File: src/rtl/uart_tx_driver.sv
// uart_tx_driver: 8N1 LSB-first UART transmitter fed through a valid/ready byte FIFO
// Ports: clk, rst (synchronous, active-high)
//        in_data/in_valid/in_ready  byte push handshake into the FIFO
//        tx          serial line, idle high, registered
//        busy        frame in progress or bytes still queued, registered
//        fifo_count  bytes currently queued, 0..FIFO_DEPTH
module uart_tx_driver #(
    parameter int CLK_FREQ   = 100000000,
    parameter int BAUD_RATE  = 6250000,
    parameter int FIFO_DEPTH = 4
) (
    input  logic                          clk,
    input  logic                          rst,
    input  logic [7:0]                    in_data,
    input  logic                          in_valid,
    output logic                          in_ready,
    output logic                          tx,
    output logic                          busy,
    output logic [$clog2(FIFO_DEPTH):0]   fifo_count
);
    localparam int CPB = CLK_FREQ / BAUD_RATE;
    localparam int CW  = $clog2(CPB) + 1;
    localparam int AW  = $clog2(FIFO_DEPTH);
    localparam int NW  = AW + 1;
    typedef enum logic [1:0] {IDLE, START, DATA, STOP} state_t;
    state_t        state;
    logic [7:0]    mem [FIFO_DEPTH];
    logic [AW-1:0] wr_ptr, rd_ptr;
    logic [7:0]    shift;
    logic [2:0]    bit_idx;
    logic [CW-1:0] clk_cnt;
    logic          last, push, pop, to_idle;
    logic [NW-1:0] count_n;
    // Readiness ignores a same-cycle pop, so a full FIFO never accepts
    assign in_ready = !rst && (fifo_count < NW'(FIFO_DEPTH));
    always_comb begin
        last    = clk_cnt == CW'(CPB - 1);
        push    = in_valid && in_ready;
        pop     = fifo_count != '0 && (state == IDLE || (state == STOP && last));
        to_idle = !pop && (state == IDLE || (state == STOP && last));
        count_n = fifo_count + NW'(push) - NW'(pop);
    end
    always_ff @(posedge clk) begin
        if (rst) begin
            state      <= IDLE;
            tx         <= 1'b1;
            busy       <= 1'b0;
            fifo_count <= '0;
            wr_ptr     <= '0;
            rd_ptr     <= '0;
            clk_cnt    <= '0;
            bit_idx    <= '0;
            shift      <= '0;
        end else begin
            if (push) begin
                mem[wr_ptr] <= in_data;
                wr_ptr      <= wr_ptr + 1'b1;
            end
            if (pop) rd_ptr <= rd_ptr + 1'b1;
            fifo_count <= count_n;
            busy       <= !to_idle || count_n != '0;
            clk_cnt    <= (state == IDLE || last) ? '0 : clk_cnt + 1'b1;
            case (state)
                IDLE: if (pop) begin
                    shift <= mem[rd_ptr];
                    tx    <= 1'b0;
                    state <= START;
                end
                START: if (last) begin
                    tx      <= shift[0];
                    shift   <= shift >> 1;
                    bit_idx <= '0;
                    state   <= DATA;
                end
                DATA: if (last) begin
                    if (bit_idx == 3'd7) begin
                        tx    <= 1'b1;
                        state <= STOP;
                    end else begin
                        tx      <= shift[0];
                        shift   <= shift >> 1;
                        bit_idx <= bit_idx + 1'b1;
                    end
                end
                STOP: if (last) begin
                    // Queued byte starts its start bit with no idle gap
                    if (pop) begin
                        shift <= mem[rd_ptr];
                        tx    <= 1'b0;
                        state <= START;
                    end else begin
                        state <= IDLE;
                    end
                end
                default: state <= IDLE;
            endcase
        end
    end
endmodule

File: config.mk
export PLATFORM = asap7
export DESIGN_NAME = uart_tx_driver
export DESIGN_NICKNAME = d
export VERILOG_FILES = /design/src/rtl/uart_tx_driver.sv
export SDC_FILE = /design/constraint.sdc
export NUM_CORES = 1
export LEC_CHECK = 0
export ABC_CLOCK_PERIOD_IN_PS = 320
export BUFFER_PORTS_ARGS = -buffer_cell BUFx2_ASAP7_75t_R
export CAP_MARGIN = 20
export CORE_ASPECT_RATIO = 0.6
export CORE_MARGIN = 1.2
export CORE_UTILIZATION = 55
export CORNER = TC
export CTS_CLUSTER_SIZE = 14
export DETAILED_ROUTE_END_ITERATION = 16
export PLACE_DENSITY = 0.82
export SYNTH_ARGS = -nofsm -noshare
export SYNTH_HDL_FRONTEND = slang
export SYNTH_SLANG_ARGS = --single-unit
File: constraint.sdc
# times in ps, capacitances in fF
create_clock -name clk -period 320 [get_ports clk]
set_input_delay 16 -clock clk [delete_from_list [all_inputs] [get_ports clk]]
set_output_delay 16 -clock clk [all_outputs]
set_load 2 [all_outputs]
==> metrics.cfg, run 1 <==
[outcome]
status=finished, final reports clean

[pwr]
power_density_mw_per_mm2=20190
switching_share=0.3148
power.switching_uw=297.4
leakagePower_nw=41.54
clock_power_share=0.184
p_int_uw=647.3
p_comb_frac=0.408
seqPwrFrac=0.408
ir_drop_uv=8669

[clocking]
cts_tree=done
clkTransAtPathRegs_ps=21
htreeDepth=3
insertion_delay_ps=61
ctsRootBufferMaster=BUFx4
cts_made_buffers=9
cts_resized=0
clock-sinks=61
cts_buffer_depth=2
cts_setup_buffers=0

[cells_and_area]
diodes=0
drive_gt1_frac=0.4016
fin_nets=373
fillers=350
final_util=0.6522
fin_area_sq_um=46.79
area_growth_syn_to_layout_pct=14.00

[logic_synthesis]
yosys_warnings=1
netlist-cell-type-count=29
synthCells=317
async_reset_ff_frac=0
synth_nets=329
yosysMostFrequentCell=DFFHQNx1
syn_area_sq_um=41.04
synth-main-ff-cell=DFFHQNx1
synth_top_cells_by_count=61 x DFFHQNx1, 38 x INVx1, 32 x OA211x2, 29 x NAND2x1, 28 x AO21x1
ys_seq_area_frac=0.4334
ys_seq_elements=61
synth_top_cell_by_area=DFFHQNx1
synth.area.top_cells=DFFHQNx1 43%, OA211x2 9.1%, NAND2x1 6.2%
synth.top_cell.area_share=0.4334
syn_area_per_cell_sq_um=0.1295

[sta]
final.period_utilization=0.9504
slew_headroom=0.6927
fin_skew_ps=4.126
setup_viol=0
worst_pin_slew_ps=98.35
tns_ps=0
slew_viol_final=0
rsz0062_at_grt=false
period_needed_ps=304.1
max_freq_ghz=3.288
finalHoldViolCount=0
fin_ws_ps=15.87

[die]
num_rows=24
start_util=0.5722
die_w_um=13.55
core_area_sq_um=71.73
die_area_sq_um=123.2
ioPinCount=17
die_height_um=9.091

[place]
dp_hpwl_um=502.8
dpl_cell_area_sq_um=43.62
gp_congestion=0.5239
dp_slack_ps=14.44
portBuffers=16

[setup_path]
path_buf_inv=0
cp.arrival_ps=354
worstSetupPathType=reg -> reg
slowest_stage=DFFHQNx1
required_ps=370
end_kind=flop
critPathMaxStageDelay_ps=56
critical_path_depth=7
cp_cell_sequence=OR4x2, OR4x2, AO21x2, AND2x2, OAI21x1, FAx1, AND2x2
cp_max_fo=3
cp_top_family=simple AND/OR/NAND/NOR gates
ff2ff_path_depth=7
startpoint_type=flop

[global_route]
overflow=0
grt_pass1_wl_um=1230
grt_start_max_net_pins=33
grtUsageTotal=0.07793
grt_pass1_vias=2740

[routing]
drt_first_pass_iters=6
route.detailed.drc=0
wl_per_cell_um=1.744
final_antenna_net_count=0
drt_iter0_drc=73
drt-total-wl_um=722
vias=2932
vias_per_cell=7.082

[hold_path]
hold_depth=4
worstHoldPathType=in -> reg

[run]
cap_violations=0

==> per-layer routing <==
metal,GRT usage,part of all wire,vias up,wire length (um)
M5,0.02048,0.019,0,14
M1,-,-,1172,-
M2,0.1934,0.43,1576,310
M7,0,0,-,0
M3,0.1364,0.45,164,322
M4,0.02928,0.10,20,75
M6,0,0,0,0
==> placed cells by master, fill, tap and decap left out, types with 13 or more instances in the layout <==
cell type and instances:
AND2x2 13, AND4x1 17, AO21x1 28, BUFx2 36
BUFx3 16, DFFHQNx1 61, INVx1 38, NAND2x1 29
OA211x2 32, OR3x1 14
==> through the flow <==
stage	instances	hold WS (ps)	power (mW)
final	414	8.204	0.9448
after global routing	414	6.286	0.9758
after floorplan	317	24.20	0.7266
after global placement	379	46.00	0.7670
after CTS	414	6.741	0.9448
after detailed placement	379	46.25	0.7715
==> cell type report <==
type                            count  area, sq um  area share
Inverter                           39        1.720     0.03677
Multi-Input combinational cell    199        20.15      0.4307
Timing Repair Buffer               51        3.951     0.08445
Sequential cell                    61        17.79      0.3802
Clock buffer                       14        1.633     0.03490
Clock inverter                      2       0.1458    0.003116
Tap cell                           48        1.400     0.02992
==> sequential cells by signal, summed over array words and instances (netlist names), named ones only <==
signal,flops
shift,8
clk_cnt,5
wr_ptr,2
tx,1
state,2
busy,1
mem,32
rd_ptr,2
bit_idx,3
fifo_count,3
==> power groups by stage <==
| stage | logic [mW] | clock network (mW) | registers (mW) |
|---|---|---|---|
| floorplan | 0.337 | 0 | 0.390 |
| global placement | 0.373 | 0 | 0.394 |
| detailed placement | 0.377 | 0 | 0.395 |
| CTS | 0.384 | 0.176 | 0.385 |
| global route | 0.404 | 0.182 | 0.389 |
| finish | 0.385 | 0.174 | 0.385 |
==> what timing repair did <==
| item | in CTS | in global routing |
|---|---|---|
| endpoints found under the hold margin | 35 | 0 |
| hold buffers | 19 | 0 |
| setup endpoints to repair | 0 | 0 |
==> logic make-up after synthesis <==
family / share of synthesized area
AOI/OAI and AO/OA: 0.2245
xor gates and xnor gates: 0.02771
adders and majority gates: 0.008171
buffers and inverters: 0.07709
DFF: 0.4334
and+or+nand+nor: 0.2291
==> tightest hold or removal path, stage by stage <==
cell and delay (ps):
BUFx2 15, BUFx2 19, AND4x1 17, AO21x1 17
==> final timing paths <==
kind,slack (ps),startpoint,endpoint
max,16,clk_cnt[1],fifo_count[1]
min,8,in_data[7],mem[3][7]
max reg2reg,16,clk_cnt[1],fifo_count[1]
min reg2reg,66,mem[3][3],mem[3][3]
Power figures use the tool's default switching activity.
==> run 2, diff against run 1 <==
Settings changed: GPL_TIMING_DRIVEN set to 0, REMOVE_ABC_BUFFERS set to 1.
==> run 2 against run 1 <==
  * Worst setup slack lost 7.2 ps
  * Utilization is 0.37 points lower
  * Critical path depth stayed put
  * Highest routed layer unchanged
  * Sequential power is 4% higher
  * Critical path type unchanged
  * First-iteration DRC count down 12%
  * Global-route usage decreased by 0.41 points
  * Non-clock buffer count shrank 9
  * Critical endpoint unchanged
==> metrics.cfg, run 2 (same netlist as run 1, synthesis figures left out) <==
[outcome]
status=finished, final reports clean

[cells_and_area]
final_cell_mix=60 x DFFHQNx1, 38 x INVx1, 36 x BUFx2
fin_nets=364
largest_reg_flops=32
drive_gt1_frac=0.3922
fillers=375
area_growth_syn_to_layout_pct=13.36
largest_registers=mem x32, shift x8, clk_cnt x5
regMostFlops=mem
diodes=0
final_common_cell=DFFHQNx1

[pwr]
ir_drop_uv=7555
p_int_uw=682.6
total_power_uw=975.1
switching_share=0.3000
leakagePower_nw=41.20
power.switching_uw=292.5
p_comb_frac=0.370
power_density_mw_per_mm2=20960
seqPwrFrac=0.409
clock_power_share=0.222

[die]
num_rows=24
core_area_sq_um=71.73
start_util=0.5722
die_w_um=13.55
ioPinCount=17
die_area_sq_um=123.2
die_height_um=9.091

[routing]
drt_first_pass_iters=4
final_antenna_net_count=0
wl_m3_um=292
route.detailed.drc=0
wl_per_cell_um=1.711
vias=2826
drt-total-wl_um=693
drt_iter0_drc=64
wl_m4_um=80
wl_m2_um=307
vias_per_cell=6.978

[sta]
fin_skew_ps=4.081
final.period_utilization=0.9730
setup_viol=0
worst_pin_slew_ps=183.2
period_needed_ps=311.4
slew_viol_final=0
fin_ws_ps=8.645
rsz0062_at_grt=false
slew_headroom=0.4275
max_freq_ghz=3.212
finalHoldViolCount=0

[place]
portBuffers=16
dp_slack_ps=-84.60
gp_congestion=0.5420
dp_hpwl_um=445.2

[global_route]
grt_pass1_vias=2542
grt_pass1_wl_um=1137
grt_start_max_net_pins=33
grtUsageTotal=0.07385
overflow=0

[hold_path]
worstHoldPathType=in -> reg

[setup_path]
end_kind=flop
cp.arrival_ps=361
required_ps=369
startpoint_type=flop
worstSetupPathType=reg -> reg
reg2reg_slack_ps=9
cp_max_fo=3

[clocking]
insertion_delay_ps=62
htreeDepth=3
cts_tree=done
cts_made_buffers=9
cts_buffer_depth=2
clock-sinks=61
clkTransAtPathRegs_ps=21
ctsRootBufferMaster=BUFx4

[run]
cap_violations=0

[run 2: changes by cell type in the layout (fill, tap and decap cells not counted)]
cell / delta
AND3x1: -1
AND3x2: +1
BUFx10: +1
BUFx24: +1
BUFx3: -9
DFFHQNx1: -1
DFFHQNx2: +1
INVx3: -2
[run 2: repair_timing]
action                                  in CTS  in global routing
resized for setup                            3                  0
cloned                                       0                  0
setup buffers                                5                  2
hold buffers                                19                  0
pin swaps                                    1                  0
hold endpoints to repair                    35                  0
endpoints found under the setup margin      17                  1
[run 2: stage by stage]
step / util / setup TNS (ps) / cells / cell area (sq um) / hold slack, ps
after floorplan: - / -33.23 / 299 / 39.60 / 24.21
after global placement: 0.5878 / -736.4 / 363 / 42.17 / 46.26
after detailed placement: 0.5878 / -791.3 / 363 / 42.17 / 46.56
after CTS: 0.6461 / 0 / 403 / 46.35 / 4.996
after global routing: 0.6486 / 0 / 405 / 46.52 / 4.480
final: 0.6486 / 0 / 405 / 46.52 / 6.520
[run 2: area by class of cell]
type	instances	area (sq um)	area share
repair buffers	42	3.164	0.06800
flip-flops and latches	61	17.80	0.3826
inverters	39	1.720	0.03698
clock buffers	16	2.274	0.04889
well taps	48	1.400	0.03008
multi-input cells	199	20.16	0.4334
[run 2: routing by layer]
metal / part of all wire / track usage
M6: 0 / 0
M3: 0.42 / 0.1249
M2: 0.44 / 0.1815
M4: 0.12 / 0.03513
M5: 0.019 / 0.01977
M7: 0 / 0
[run 2: final timing paths]
kind              startpoint             to  depth (start not counted)
setup / recovery  clk_cnt[1]  fifo_count[1]                          7
hold / removal    in_data[3]      mem[2][3]                          4
setup reg to reg  clk_cnt[1]  fifo_count[1]                          7
hold reg to reg    mem[3][0]      mem[3][0]                          2
[run 2: power by group through the flow]
stage | combinational, mW | clock (mW) | sequential (mW)
3_5_place_dp | 0.344 | 0 | 0.409
3_3_place_gp | 0.341 | 0 | 0.409
6_report | 0.360 | 0.216 | 0.399
4_1_cts | 0.360 | 0.217 | 0.399
2_1_floorplan | 0.305 | 0 | 0.402
5_1_grt | 0.380 | 0.224 | 0.403
[run 2: worst max-delay path, stage by stage (launching register included)]
cell and delay [ps]:
DFFHQNx1 58, OR4x2 49, OR4x2 51, AO21x2 33, AND2x2 24, OAI21x1 15, FAx1 41, AND2x2 26
